**src/rtl/parallel_lane_rr_arbiter_pkg.sv**
```systemverilog
// Shared definitions for the parallel lane round-robin arbiter.
// Holds the FSM state encoding, default parameter values and helper
// functions that derive the word width, requester count, counter
// width and burst limit from the log2 parameters S, R and L.
package parallel_lane_rr_arbiter_pkg;

  // Two-state controller: waiting for arbitration, or streaming a burst
  typedef enum logic {
    IDLE  = 1'b0,
    BURST = 1'b1
  } state_t;

  localparam int DEF_S = 3;
  localparam int DEF_R = 2;
  localparam int DEF_L = 2;

  // Lane word width W = 2**S
  function automatic int lane_width(input int s);
    return 1 << s;
  endfunction

  // Requester count N = 2**R
  function automatic int req_count(input int r);
    return 1 << r;
  endfunction

  // Burst counter width CNT_W = L+1, wide enough to hold 2**L itself
  function automatic int cnt_width(input int l);
    return l + 1;
  endfunction

  // Maximum number of words per grant, 2**L
  function automatic int burst_limit(input int l);
    return 1 << l;
  endfunction

endpackage

```
**src/rtl/parallel_lane_rr_arbiter_rr_pick.sv**
```systemverilog
// Round-robin winner selection.
// Ports:
//   req    - per-requester request vector (2**R bits)
//   ptr    - highest-priority index this round
//   any    - at least one request is present
//   winner - first requesting index at or after ptr, wrapping around
module rr_pick
  import parallel_lane_rr_arbiter_pkg::*;
#(
  parameter int R = DEF_R
) (
  input  logic [req_count(R)-1:0] req,
  input  logic [R-1:0]            ptr,
  output logic                    any,
  output logic [R-1:0]            winner
);

  localparam int N = req_count(R);

  logic [N-1:0]   mask;
  logic [2*N-1:0] dbl;
  logic           found;
  logic [R:0]     sel;

  // The low half holds only requests at or above ptr, the high half holds
  // all requests. The lowest set bit of the concatenation is therefore the
  // first requester at or after ptr, and dropping the top index bit folds
  // a hit in the high half back into the wrapped index.
  always_comb begin
    mask  = {N{1'b1}} << ptr;
    dbl   = {req, req & mask};
    found = 1'b0;
    sel   = '0;
    for (int i = 0; i < 2*N; i++) begin
      if (!found && dbl[i]) begin
        found = 1'b1;
        sel   = (R+1)'(i);
      end
    end
  end

  assign any    = |req;
  assign winner = sel[R-1:0];

endmodule

```
**src/rtl/parallel_lane_rr_arbiter.sv**
```systemverilog
// Shares one 2**S-bit lane between 2**R requesters with round-robin
// arbitration and bursts of up to 2**L words per grant.
// Ports:
//   clk, rst   - clock and synchronous active-high reset
//   req        - per-requester word valid
//   req_data   - flattened words, requester i at [i*2**S +: 2**S]
//   ack        - one-hot, marks the requester whose word is captured now
//   out_data   - registered lane word
//   out_valid  - out_data holds an unconsumed word
//   out_ready  - downstream consumes out_data this cycle
//   grant_id   - current or most recent lane owner
//   busy       - a burst is in progress
module parallel_lane_rr_arbiter
  import parallel_lane_rr_arbiter_pkg::*;
#(
  parameter int S = DEF_S,
  parameter int R = DEF_R,
  parameter int L = DEF_L
) (
  input  logic                                    clk,
  input  logic                                    rst,
  input  logic [req_count(R)-1:0]                 req,
  input  logic [req_count(R)*lane_width(S)-1:0]   req_data,
  output logic [req_count(R)-1:0]                 ack,
  output logic [lane_width(S)-1:0]                out_data,
  output logic                                    out_valid,
  input  logic                                    out_ready,
  output logic [R-1:0]                            grant_id,
  output logic                                    busy
);

  localparam int W     = lane_width(S);
  localparam int N     = req_count(R);
  localparam int CNT_W = cnt_width(L);
  localparam logic [CNT_W-1:0] LIMIT = CNT_W'(burst_limit(L));

  state_t           state;
  logic [R-1:0]     ptr;
  logic [CNT_W-1:0] count;
  logic             any;
  logic [R-1:0]     winner;
  logic             ld;
  logic             owner_req;
  logic             capture;
  logic             rel_lane;
  logic [R-1:0]     cap_idx;
  logic [W-1:0]     cap_word;

  rr_pick #(.R(R)) u_pick (
    .req    (req),
    .ptr    (ptr),
    .any    (any),
    .winner (winner)
  );

  // The output stage can take a word when it is empty or being drained
  assign ld        = !out_valid || out_ready;
  assign owner_req = req[grant_id];
  assign busy      = (state == BURST);

  // Decide whether a word is captured this cycle and from whom, and whether
  // the current owner gives up the lane. Capture and release never coincide:
  // release needs the owner's request low or the limit already reached.
  always_comb begin
    capture  = 1'b0;
    rel_lane = 1'b0;
    cap_idx  = grant_id;
    case (state)
      IDLE: begin
        cap_idx = winner;
        capture = any && ld;
      end
      BURST: begin
        capture  = owner_req && ld && (count < LIMIT);
        rel_lane = !owner_req || (ld && (count == LIMIT));
      end
      default: begin
        capture  = 1'b0;
        rel_lane = 1'b0;
      end
    endcase
  end

  // Select the captured requester's word from the flattened bus
  always_comb begin
    cap_word = '0;
    for (int i = 0; i < N; i++) begin
      if (cap_idx == R'(i)) begin
        cap_word = req_data[i*W +: W];
      end
    end
  end

  // Acknowledge goes only to the requester whose word is taken, and is
  // suppressed while reset is held so nothing is lost by a reset mid-burst
  always_comb begin
    ack = '0;
    if (capture && !rst) begin
      ack[cap_idx] = 1'b1;
    end
  end

  // Output register, burst counter, round-robin pointer and FSM. On release
  // the pointer moves just past the owner so it becomes lowest priority.
  always_ff @(posedge clk) begin
    if (rst) begin
      state     <= IDLE;
      out_valid <= 1'b0;
      out_data  <= '0;
      ptr       <= '0;
      grant_id  <= '0;
      count     <= '0;
    end else begin
      if (capture) begin
        out_data  <= cap_word;
        out_valid <= 1'b1;
      end else if (out_ready) begin
        out_valid <= 1'b0;
      end
      case (state)
        IDLE: begin
          if (capture) begin
            grant_id <= winner;
            count    <= CNT_W'(1);
            state    <= BURST;
          end
        end
        BURST: begin
          if (rel_lane) begin
            ptr   <= grant_id + R'(1);
            state <= IDLE;
          end else if (capture) begin
            count <= count + CNT_W'(1);
          end
        end
        default: state <= IDLE;
      endcase
    end
  end

endmodule

```
**config.mk**
```make
export PLATFORM = asap7
export DESIGN_NAME = parallel_lane_rr_arbiter
export DESIGN_NICKNAME = d
export VERILOG_FILES = /design/src/rtl/parallel_lane_rr_arbiter_pkg.sv /design/src/rtl/parallel_lane_rr_arbiter_rr_pick.sv /design/src/rtl/parallel_lane_rr_arbiter.sv
export SDC_FILE = /design/constraint.sdc
export NUM_CORES = 1
export LEC_CHECK = 0
export BUFFER_PORTS_ARGS = -buffer_cell BUFx2_ASAP7_75t_R
export CORE_MARGIN = 1
export CORE_UTILIZATION = 25
export CORNER = TC
export DETAILED_ROUTE_END_ITERATION = 8
export GPL_TIMING_DRIVEN = 1
export PLACE_DENSITY = 0.53
export SLEW_MARGIN = 20
export SYNTH_ARGS = -nofsm -noshare
export SYNTH_HDL_FRONTEND = slang
export SYNTH_SLANG_ARGS = --single-unit
```
**constraint.sdc**
```tcl
# times in ps, capacitances in fF
create_clock -name clk -period 620 [get_ports clk]
set_input_delay 0 -clock clk [delete_from_list [all_inputs] [get_ports clk]]
set_output_delay 0 -clock clk [all_outputs]
set_load 5 [all_outputs]
```
# Word-level counts from Yosys, hierarchy flattened
# Index checks and enable logic that the tools add are counted.
[op_classes] mux=35 order_cmp=4 addsub=2 bitwise=2 n_shift=1 n_reduce_logical=31 n_eq_ne=7
[op_table] operator="$mux W8" n=4
[op_table] operator="$mux W1" n=15
[op_table] operator="$mux W2" n=7
[op_table] operator="$logic_and A1 B1 Y1" n=13
[op_table] operator="$logic_not A1 Y1" n=10
[op_table] operator="$mux W3" n=3
[op_table] operator="$lt A2 B3 Y1 const B" n=2
[op_table] operator="$pmux W3 S2" n=1
[op_table] operator="$and A4 B4 Y4" n=1
[op_table] operator="$eq A2 B2 Y1 const B" n=2
[op_table] operator="$mux W4" n=1
[op_table] operator="$ne A2 B2 Y1 const B" n=2
[op_table] operator="$pmux W1 S2" n=2
[op_table] operator="$reduce_and A2 Y1" n=2
[op_table] operator="$reduce_or A4 Y1" n=1
[op_table] operator="$shl A4 B2 Y4 const A" n=1
[op_table] operator="$add A3 B1 Y3 const B" n=1
[op_table] operator="$eq A3 B3 Y1 const B" n=1
[op_table] operator="$lt A3 B3 Y1 const B" n=1
[op_table] operator="$reduce_and A3 Y1" n=1
[op_table] operator="$add A2 B1 Y2 const B" n=1
[op_table] operator="$bmux W1 S2" n=1
[op_table] operator="$demux W1 S2" n=1
[op_table] operator="$eq A2 B1 Y1 const B" n=1
[op_table] operator="6 further kinds" n=7
[totals] regBits=17

# Depth between registers and ports, before layout
# Gate-level depths: netlist of run 1.
[depth] ltp_word=30 mapped_depth=8 depth_no_buf=6

# Hierarchy
# Synthesis of run 1 repeated with hierarchy kept, for this count alone.
[unflattened] cells_unflattened=155 hier_area_um2=18.896
[modules_own_cells] module="parallel_lane_rr_arbiter" area_each_um2=17.613 seq_area_each_um2=4.957 cells_each=141 instances=1
[modules_own_cells] module="rr_pick" area_each_um2=1.283 seq_area_each_um2=0.000 cells_each=14 instances=1

# Worst setup path after synthesis of run 1
# OpenSTA, ideal clock, no wires.
[synth_path] path_type="register to register" from="register grant_id[0]" to="register out_data[5]" t_arrival_ps=272.0 required_time_ps=600.3 setup_ps=19.7 path_slack_ps=328.3 path_stages_with_launch=8 path_cell_list="DFFHQNx1 > INVx2 > OA211x2 > OR4x1 > AO21x2 > BUFx6f > AOI21x1 > OA31x2"
[synth_between] elab_chain_len=6 word_cells_on_any_way=14 classes_between="3 x eq/ne; 8 x mux; 3 x reduce/logical"
[synth_lines] element="start, declared" line_no="parallel_lane_rr_arbiter.sv:28" text="output logic [R-1:0] grant_id,"
[synth_lines] element="start signal, assigned" line_no="parallel_lane_rr_arbiter.sv:123" text="grant_id <= winner;"
[synth_lines] element="$mux W2" line_no="parallel_lane_rr_arbiter.sv:68" text="case (state)"
[synth_lines] element="$logic_not A2 Y1" line_no="parallel_lane_rr_arbiter.sv:88" text="if (cap_idx == R'(i)) begin"
[synth_lines] element="$mux W8 (4 in series)" line_no="parallel_lane_rr_arbiter.sv:88"
[synth_lines] element="end signal, assigned" line_no="parallel_lane_rr_arbiter.sv:115" text="out_data <= cap_word;"
[synth_lines] element="end, declared" line_no="parallel_lane_rr_arbiter.sv:25" text="output logic [lane_width(S)-1:0] out_data,"
# Parallel ways exist; a longest one is shown, timed or not. The select of a mux whose other input is x is not followed.
# A chain may end at the register's enable or synchronous reset.

# Final worst setup path of run 1
[layout_path] from="register grant_id[1]" to="output ack[2]"
[layout_between] elab_chain_len=7 word_cells_on_any_way=13 classes_between="2 x order compare; 7 x mux; 4 x reduce/logical"
[layout_lines] element="branches (longest 6 deep; another with $lt A2 B3 Y1)"
[layout_lines] element="$mux W4 *" line_no="parallel_lane_rr_arbiter.sv:98" text="if (capture && !rst) begin"
[layout_lines] element="end, declared" line_no="parallel_lane_rr_arbiter.sv:24" text="output logic [req_count(R)-1:0] ack,"
# Mark *: on every way between the ends. The select of a mux whose other input is x is not followed.

==> results.json, run 1 <==
{
  "outcome": "finished clean",
  "ios": 55,
  "post-dp-hpwl_microns": 384,
  "dieWidth_microns": 11.0,
  "slew_viol_final": 0,
  "wl_per_cell_microns": 1.63,
  "hold-worst-slack_ps": 4.26,
  "leakagePower_uw": 0.0202,
  "worst_clock_skew_ps": 3.16,
  "drt_wl_total_microns": 480,
  "dp_cells": 281,
  "dieArea_sq_um": 121,
  "antenna_left": 0,
  "initial_core_util": 0.253,
  "antenna_cells": 0,
  "finalSetupViolations": 0,
  "numCtsBuffers": 3,
  "crit_path_max_incr_delay_ps": 90,
  "syn_avg_cell_area_sq_um": 0.120,
  "area_growth_pct": 29.0,
  "hold_buffers": 10,
  "cts_root_buffer": "BUFx2",
  "synth_ff_type": "DFFHQNx1",
  "cp_slowest_cell": "DFFHQNx1",
  "drive_gt1_frac": 0.563,
  "cts_tree": "done",
  "setup.worst_path.class": "flop to output port",
  "yosysWarningCount": 1,
  "critPathMaxFanout": 14,
  "gp_congestion": 0.516,
  "rsz0062_at_grt": "false",
  "first_global_vias": 1746,
  "cts.repair.resized": 0,
  "slew_headroom": 0.659,
  "m4_usage": 0.0188,
  "fin_setup_tns_ps": 0,
  "syn_area_sq_um": 20.2,
  "gr-usage-m2": 0.109,
  "critPathLaunchType": "flop",
  "firstDrtPassIters": 2,
  "cp-startpoint": "grant_id[1]",
  "period_needed_ps": 365,
  "grt_pass1_wl_microns": 774,
  "netlist_top_cells_area": "DFFHQNx1 24%, AND2x2 11%, OA211x2 5.8%",
  "timing.rr.start": "busy",
  "stdcell_count": 295,
  "crit_path_end_kind": "output port",
  "htreeDepth": 1,
  "grt.busiest_layer": "M2",
  "clk_pin_slew_ps": 31,
  "layout.nets": 269,
  "vias": 1728,
  "power_uw": 144,
  "drv_cap": 0,
  "arrival_ps": 366,
  "die_h_microns": 11.0,
  "synth_cells": 169,
  "mostFrequentLayoutCells": "68 x BUFx2, 26 x AND2x2, 23 x INVx1",
  "ys_seq_area_frac": 0.245,
  "worstPathCellList": "NAND2x1 -> OA211x2 -> OR4x1 -> AO21x2 -> NOR2x2 -> AND3x1 -> BUFx2",
  "yosysTopAreaCell": "DFFHQNx1",
  "p_per_area_mw_per_mm2": 5520,
  "min_path_type": "primary input to flop",
  "io_buffer_count": 54,
  "clock_latency_ps": 45,
  "drc": 0,
  "tightest_slew_ps": 109,
  "syn-num-nets": 208,
  "cts_sinks": 17,
  "core_sq_um": 79.9,
  "synth_seq_cells": 17,
  "grt_use_m3": 0.0907,
  "hp-start": "out_ready",
  "synth_top_area_share": 0.245,
  "dr.first_iter.drc_count": 32,
  "grt-ovfl-total": 0,
  "cts.path.max_buffers": 2,
  "async_flop_share": 0,
  "groute.usage.overall": 0.0493,
  "final_common_cell": "BUFx2",
  "fmax_ghz": 2.74,
  "grt_max_degree": 16,
  "nFillCells": 398,
  "cp_data_required_time_ps": 620,
  "cp_top_family": "simple AND/OR/NAND/NOR gates",
  "finalCritPeriodShare": 0.590,
  "cts_setup_buffers": 0,
  "path_buf_inv": 1,
  "rows": 33,
  "ys_types": 32,
  "finalHoldViolCount": 0,
  "ir_drop_mv": 0.937,
  "viasPerCell": 5.86
}
[Yosys cell counts, types with 5 or more instances]
cell and n:
OR4x1 7, OR3x1 7, AND2x2 26, DFFHQNx1 17
NAND2x1 10, OA31x2 5, INVx1 23, AO21x1 8
NOR2x1 7, BUFx6f 5, OA211x2 10, OA21x2 9
[sequential cells by signal, summed over array words and instances (netlist names)]
signal     cells
ptr            2
grant_id       2
out_valid      1
count          3
busy           1
out_data       8
[worst reg2reg max path, delay by kind of cell, from the launching register on]
family          cells  stage delay, ps
compound gates      5             164
flops               1              97
buf+inv             2              62
[metrics by stage]
stage / util / instance area, sq um / worst slack (ps)
2_1_floorplan: - / 20.2 / 328
3_3_place_gp: 0.314 / 25.1 / 301
3_5_place_dp: 0.314 / 25.1 / 299
4_1_cts: 0.327 / 26.1 / 254
5_1_grt: 0.327 / 26.1 / 242
6_report: 0.327 / 26.1 / 255
[metal layers]
layer	share of wire	wire, microns	vias to the layer above
M1	-	-	710
M7	0	0	-
M3	0.44	209	74
M6	0	0	0
M5	0.065	31	0
M4	0.071	34	39
M2	0.42	203	905
[power breakdown]
group          total [uW]  internal (uW)  leakage (uW)  switching (uW)
sequential           48.9           41.8       0.00384            7.12
combinational        78.1           38.2        0.0160            39.9
clock                17.1           6.59      0.000273            10.5
[logic make-up after synthesis]
group	share of synthesized area
AOI/OAI and AO/OA	0.349
DFF	0.245
buffers and inverters	0.106
and+or+nand+nor	0.292
xor gates and xnor gates	0.00793
[cell type report]
type | instances | area (sq um) | area share
well taps | 66 | 1.92 | 0.0737
flip-flops and latches | 17 | 4.96 | 0.190
inverters | 25 | 1.12 | 0.0430
multi-input cells | 119 | 13.1 | 0.503
clock buffers | 4 | 0.292 | 0.0112
repair buffers | 64 | 4.67 | 0.179
[path summary, 6_finish.rpt]
| kind | endpoint | slack (ps) | cells past startpoint |
|---|---|---|---|
| min reg2reg | out_data[7] | 66 | 2 |
| min | out_valid | 4 | 4 |
| max reg2reg | out_data[0] | 288 | 7 |
| max | ack[2] | 255 | 7 |
Note: power is estimated with default switching activity, not from simulation.
==> run 2, diff against run 1 <==
==> constraint.sdc (replaced) <==
# times in ps, capacitances in fF
create_clock -name clk -period 355 [get_ports clk]
set_input_delay 0 -clock clk [delete_from_list [all_inputs] [get_ports clk]]
set_output_delay 0 -clock clk [all_outputs]
set_load 5 [all_outputs]
==> run 2 against run 1 <==
Clock skew increased by 0.72 ps. Highest routed layer unchanged. Utilization increased by 1.1 points. Critical endpoint unchanged. Combinational power increased by 88%. Critical path type unchanged. Cell count increased by 3.4%. Clock power increased by 77%. Count of clock-buffer cells in the layout unchanged. Via count about the same. Flip-flop and latch count unchanged. Hold slack got worse by 1.2 ps.
==> results.json, run 2 (synthesized netlist as in run 1, its figures left out) <==
{
  "crit_path_max_incr_delay_ps": 73,
  "cts_sinks": 17,
  "cp_slowest_cell": "DFFHQNx1",
  "top_register": "out_data",
  "power_uw": 261,
  "grt_pass1_wl_microns": 781,
  "first_global_vias": 1688,
  "drv_cap": 0,
  "reg.largest.list": "out_data: 8 flops, count: 3 flops",
  "dieArea_sq_um": 121,
  "fin_setup_tns_ps": 0,
  "p_per_area_mw_per_mm2": 9670,
  "clk_pin_slew_ps": 32,
  "arrival_ps": 333,
  "grt-ovfl-total": 0,
  "post-dp-hpwl_microns": 385,
  "ir_drop_mv": 1.62,
  "cts_root_buffer": "BUFx2",
  "setup_ws_ps": 22.2,
  "final_common_cell": "BUFx2",
  "power_frac_seq": 0.320,
  "groute.usage.overall": 0.0501,
  "initial_core_util": 0.253,
  "tightest_slew_ps": 77.6,
  "area_growth_pct": 33.4,
  "cts_tree": "done",
  "power.net_switching_uw": 103,
  "slew_viol_final": 0,
  "ios": 55,
  "finalHoldViolCount": 0,
  "power.internal_uw": 158,
  "place_ws_ps": 46.8,
  "mostFrequentLayoutCells": "68 x BUFx2, 26 x AND2x2, 23 x INVx1",
  "antenna_cells": 0,
  "period_needed_ps": 333,
  "crit_path_end_kind": "output port",
  "cts.path.max_buffers": 2,
  "setup.worst_path.class": "flop to output port",
  "swShare": 0.394,
  "drive_gt1_frac": 0.586,
  "fmax_ghz": 3.01,
  "antenna_left": 0,
  "combPwrFrac": 0.564,
  "layout.nets": 279,
  "core_sq_um": 79.9,
  "dr.first_iter.drc_count": 33,
  "drc": 0,
  "grt_max_degree": 16,
  "finalCritPeriodShare": 0.937,
  "finalSetupViolations": 0,
  "drt_wl_total_microns": 486,
  "htreeDepth": 1,
  "slew_headroom": 0.757,
  "numCtsBuffers": 3,
  "rsz0062_at_grt": "false",
  "largest_reg_flops": 8,
  "critPathMaxFanout": 8,
  "critPathLaunchType": "flop",
  "dieWidth_microns": 11.0,
  "io_buffer_count": 54,
  "clock_latency_ps": 46,
  "leakagePower_uw": 0.0214,
  "post-route-util": 0.338,
  "gp_congestion": 0.507,
  "min_path_type": "primary input to flop",
  "viasPerCell": 5.67,
  "die_h_microns": 11.0,
  "nFillCells": 427,
  "worst_clock_skew_ps": 3.88,
  "rows": 33,
  "worstPathCellList": "INVx2 -> OA211x2 -> OR4x1 -> AO21x2 -> NOR2x2 -> AND3x1 -> BUFx2",
  "firstDrtPassIters": 3,
  "vias": 1729,
  "cp_data_required_time_ps": 355,
  "outcome": "finished clean",
  "wl_per_cell_microns": 1.59,
  "clkPwrFrac": 0.116
}
## run 2: repair_timing
item                       4_1_cts  5_1_grt
setup buffers                    0        9
hold endpoints to repair         7        0
setup endpoints to repair        4        4
hold buffers                    10        0
resized for setup                1        0
## run 2: per-layer routing
layer / routed length [microns] / share of wire / vias to the layer above / GRT usage
M1: - / - / 730 / -
M2: 206 / 0.42 / 870 / 0.115
M3: 214 / 0.44 / 94 / 0.0891
M4: 34 / 0.070 / 35 / 0.0182
M5: 31 / 0.064 / 0 / 0.0244
M6: 0 / 0 / 0 / 0
M7: 0 / 0 / - / 0
## run 2: through the flow
stage               instances  cell area, sq um  hold slack (ps)
global route              305              27.0             2.75
detailed placement        282              25.2             40.9
floorplan                 169              20.2             15.9
global placement          282              25.2             41.7
finish                    305              27.0             3.07
CTS                       296              26.2             2.77
## run 2: path summary, 6_finish.rpt
| kind | from | to | slack [ps] | cells after the start |
|---|---|---|---|---|
| max | grant_id[0] | ack[2] | 22 | 7 |
| min | out_ready | out_valid | 3 | 4 |
| max reg2reg | ptr[1] | out_data[3] | 47 | 7 |
| min reg2reg | out_data[7] | out_data[7] | 66 | 2 |
## run 2: area by class of cell
| cell class | count | area [sq um] | share of cell area |
|---|---|---|---|
| repair buffers | 74 | 5.54 | 0.205 |
| multi-input cells | 119 | 13.1 | 0.487 |
| inverters | 25 | 1.12 | 0.0416 |
| well taps | 66 | 1.92 | 0.0713 |
| clock buffers | 4 | 0.292 | 0.0108 |
| flip-flops and latches | 17 | 4.97 | 0.184 |
## run 2: power by group through the flow
| stage | sequential (uW) | combinational [uW] | clock [uW] |
|---|---|---|---|
| floorplan | 82.8 | 119 | 0 |
| global route | 84.4 | 155 | 32.6 |
| detailed placement | 86.7 | 135 | 0 |
| CTS | 84.4 | 139 | 30.6 |
| global placement | 86.9 | 135 | 0 |
| finish | 83.6 | 147 | 30.2 |
## run 2: worst max-delay path: cells and delay by family, from the launching register on
family                 cells  cell delay [ps]
AO/OA/AOI/OAI              2               79
buffers and inverters      2               43
flip-flops                 1               73
AND/OR/NAND/NOR            3               89
==> run 3, diff against run 2 <==
--- a/config.mk
+++ b/config.mk
@@ -5,7 +5,7 @@
 export SDC_FILE = /design/constraint.sdc
 export NUM_CORES = 1
 export LEC_CHECK = 0
-export BUFFER_PORTS_ARGS = -buffer_cell BUFx2_ASAP7_75t_R
+export BUFFER_PORTS_ARGS = -buffer_cell BUFx3_ASAP7_75t_R
 export CORE_MARGIN = 1
 export CORE_UTILIZATION = 25
 export CORNER = TC
==> run 3 against run 2 <==
Global-route usage rose by 0.23 points. Fmax rose by 3.6%. Die area did not move. Sequential share of layout area fell by 0.53 points. Critical path depth did not move. Setup slack improved by 12 ps. Largest power group unchanged. Cell count fell by 0.33%. Cell area rose by 3.0%. Combinational power rose by 3%. Power rose by 5.5%. Hold slack got worse by 1.8 ps. Non-clock buffer count fell by 1.
==> results.json, run 3 (synthesized netlist as in run 1, its figures left out) <==
{
  "post-route-util": 0.348,
  "finalCritPeriodShare": 0.905,
  "largest_reg_flops": 8,
  "reg.largest.list": "out_data: 8 flops, count: 3 flops",
  "dieArea_sq_um": 121,
  "rows": 33,
  "drive_gt1_frac": 0.584,
  "post-dp-hpwl_microns": 392,
  "cts_tree": "done",
  "first_global_vias": 1775,
  "antenna_cells": 0,
  "fmax_ghz": 3.11,
  "hold-worst-slack_ps": 1.24,
  "ios": 55,
  "finalHoldViolCount": 0,
  "crit_path_end_kind": "output port",
  "ir_drop_mv": 1.89,
  "cp_data_required_time_ps": 355,
  "multiInputGateArea_sq_um": 13.1,
  "outcome": "finished clean",
  "die_h_microns": 11.0,
  "r2r_cells": 7,
  "clkPwrFrac": 0.146,
  "core_sq_um": 79.9,
  "cts_root_buffer": "BUFx2",
  "cts.path.max_buffers": 2,
  "viasPerCell": 5.63,
  "groute.usage.overall": 0.0524,
  "seq_area_sq_um": 4.97,
  "area_growth_pct": 37.3,
  "initial_core_util": 0.253,
  "min_path_cells": 4,
  "worstPathCellList": "NAND2x1 -> OA211x2 -> OR4x1 -> AO21x2 -> NOR2x2 -> AND3x1 -> BUFx3",
  "drt-m2-wl_microns": 215,
  "final_common_cell": "BUFx3",
  "rsz0062_at_grt": "false",
  "worst_clock_skew_ps": 5.23,
  "swShare": 0.378,
  "cp_slowest_cell": "DFFHQNx2",
  "power.internal_uw": 171,
  "fin_setup_tns_ps": 0,
  "dp_cells": 282,
  "numCtsBuffers": 3,
  "nFillCells": 422,
  "timing.rr.start": "ptr[1]",
  "drc": 0,
  "critPathLaunchType": "flop",
  "setup.worst_path.class": "flop to output port",
  "hp-start": "rst",
  "gp_congestion": 0.506,
  "slew_headroom": 0.755,
  "mostFrequentLayoutCells": "61 x BUFx3, 26 x AND2x2, 23 x INVx1",
  "dieWidth_microns": 11.0,
  "drt_wl_total_microns": 499,
  "cts_sinks": 17,
  "rr_endpoint": "out_data[5]",
  "grt_pass1_wl_microns": 813,
  "vias": 1712,
  "holdPathEnd": "out_data[7]",
  "power_uw": 275,
  "r2r_slack_ps": 49,
  "finalSetupViolations": 0,
  "clk_pin_slew_ps": 35,
  "wl_m3_microns": 219,
  "stdcell_count": 304,
  "critPathMaxFanout": 8,
  "clock_latency_ps": 47,
  "m4_length_microns": 32,
  "p_per_area_mw_per_mm2": 9910,
  "grt_max_degree": 16,
  "top_register": "out_data",
  "power.net_switching_uw": 104,
  "grt-ovfl-total": 0,
  "htreeDepth": 1,
  "antenna_left": 0,
  "crit_path_max_incr_delay_ps": 78,
  "leakagePower_uw": 0.0235,
  "firstDrtPassIters": 3,
  "dr.first_iter.drc_count": 37,
  "tightest_slew_ps": 78.4,
  "period_needed_ps": 321,
  "drv_cap": 0,
  "min_path_type": "primary input to flop",
  "power_frac_seq": 0.303,
  "combPwrFrac": 0.550,
  "wl_per_cell_microns": 1.64,
  "slew_viol_final": 0,
  "io_buffer_count": 54,
  "layout.nets": 278,
  "arrival_ps": 321
}
run 3: cell count changes in the layout (fill, tap and decap cells not counted):
| cell | before | now |
|---|---|---|
| BUFx10 | 0 | 1 |
| BUFx3 | 10 | 61 |
| BUFx2 | 68 | 15 |
run 3: metrics by stage:
step	cell area [sq um]	setup slack [ps]
after global routing	27.8	19.9
after floorplan	20.2	63.3
after global placement	26.0	54.0
final	27.8	33.8
after CTS	27.4	3.47
after detailed placement	26.0	47.4
run 3: critical path, delay by kind of cell (launching register included):
kind / cells / cell delay (ps)
AND/OR/NAND/NOR: 4 / 100
flip-flops: 1 / 78
AO/OA/AOI/OAI: 2 / 71
buffers and inverters: 1 / 24
run 3: layout make-up:
type / count / area share
Clock buffer: 4 / 0.0152
Inverter: 25 / 0.0404
Multi-Input combinational cell: 119 / 0.473
Sequential cell: 17 / 0.179
Tap cell: 66 / 0.0693
Timing Repair Buffer: 73 / 0.224
run 3: power by group through the flow:
| stage | logic, uW | registers (uW) | clock network [uW] |
|---|---|---|---|
| floorplan | 119 | 82.8 | 0 |
| CTS | 149 | 84.0 | 41.1 |
| finish | 152 | 83.5 | 40.3 |
| global route | 159 | 84.4 | 42.4 |
| global placement | 142 | 86.9 | 0 |
| detailed placement | 142 | 86.7 | 0 |
run 3: timing repair:
action,4_1_cts,5_1_grt
hold endpoints to repair,11,0
endpoints found under the setup margin,4,4
hold buffers,12,0
setup buffers,2,4
cloned,0,0
gates resized for setup,1,0
run 3: worst max-delay path by stage:
| stage | endpoint | slack [ps] | cells past startpoint | start |
|---|---|---|---|---|
| 2_1_floorplan | out_data[5] | 63 | 7 | grant_id[0] |
| 3_3_place_gp | ack[0] | 54 | 7 | grant_id[1] |
| 3_5_place_dp | count[0] | 47 | 6 | grant_id[1] |
| 4_1_cts | ack[0] | 3 | 7 | grant_id[1] |
| 5_1_grt | ack[0] | 20 | 7 | grant_id[0] |
| 6_report | ack[0] | 34 | 7 | grant_id[1] |
run 3: metal layers:
| metal | vias to the layer above | part of all wire | global-route usage |
|---|---|---|---|
| M1 | 728 | - | - |
| M2 | 872 | 0.43 | 0.118 |
| M3 | 75 | 0.44 | 0.0965 |
| M4 | 37 | 0.064 | 0.0192 |
| M5 | 0 | 0.062 | 0.0234 |
| M6 | 0 | 0 | 0 |
| M7 | - | 0 | 0 |
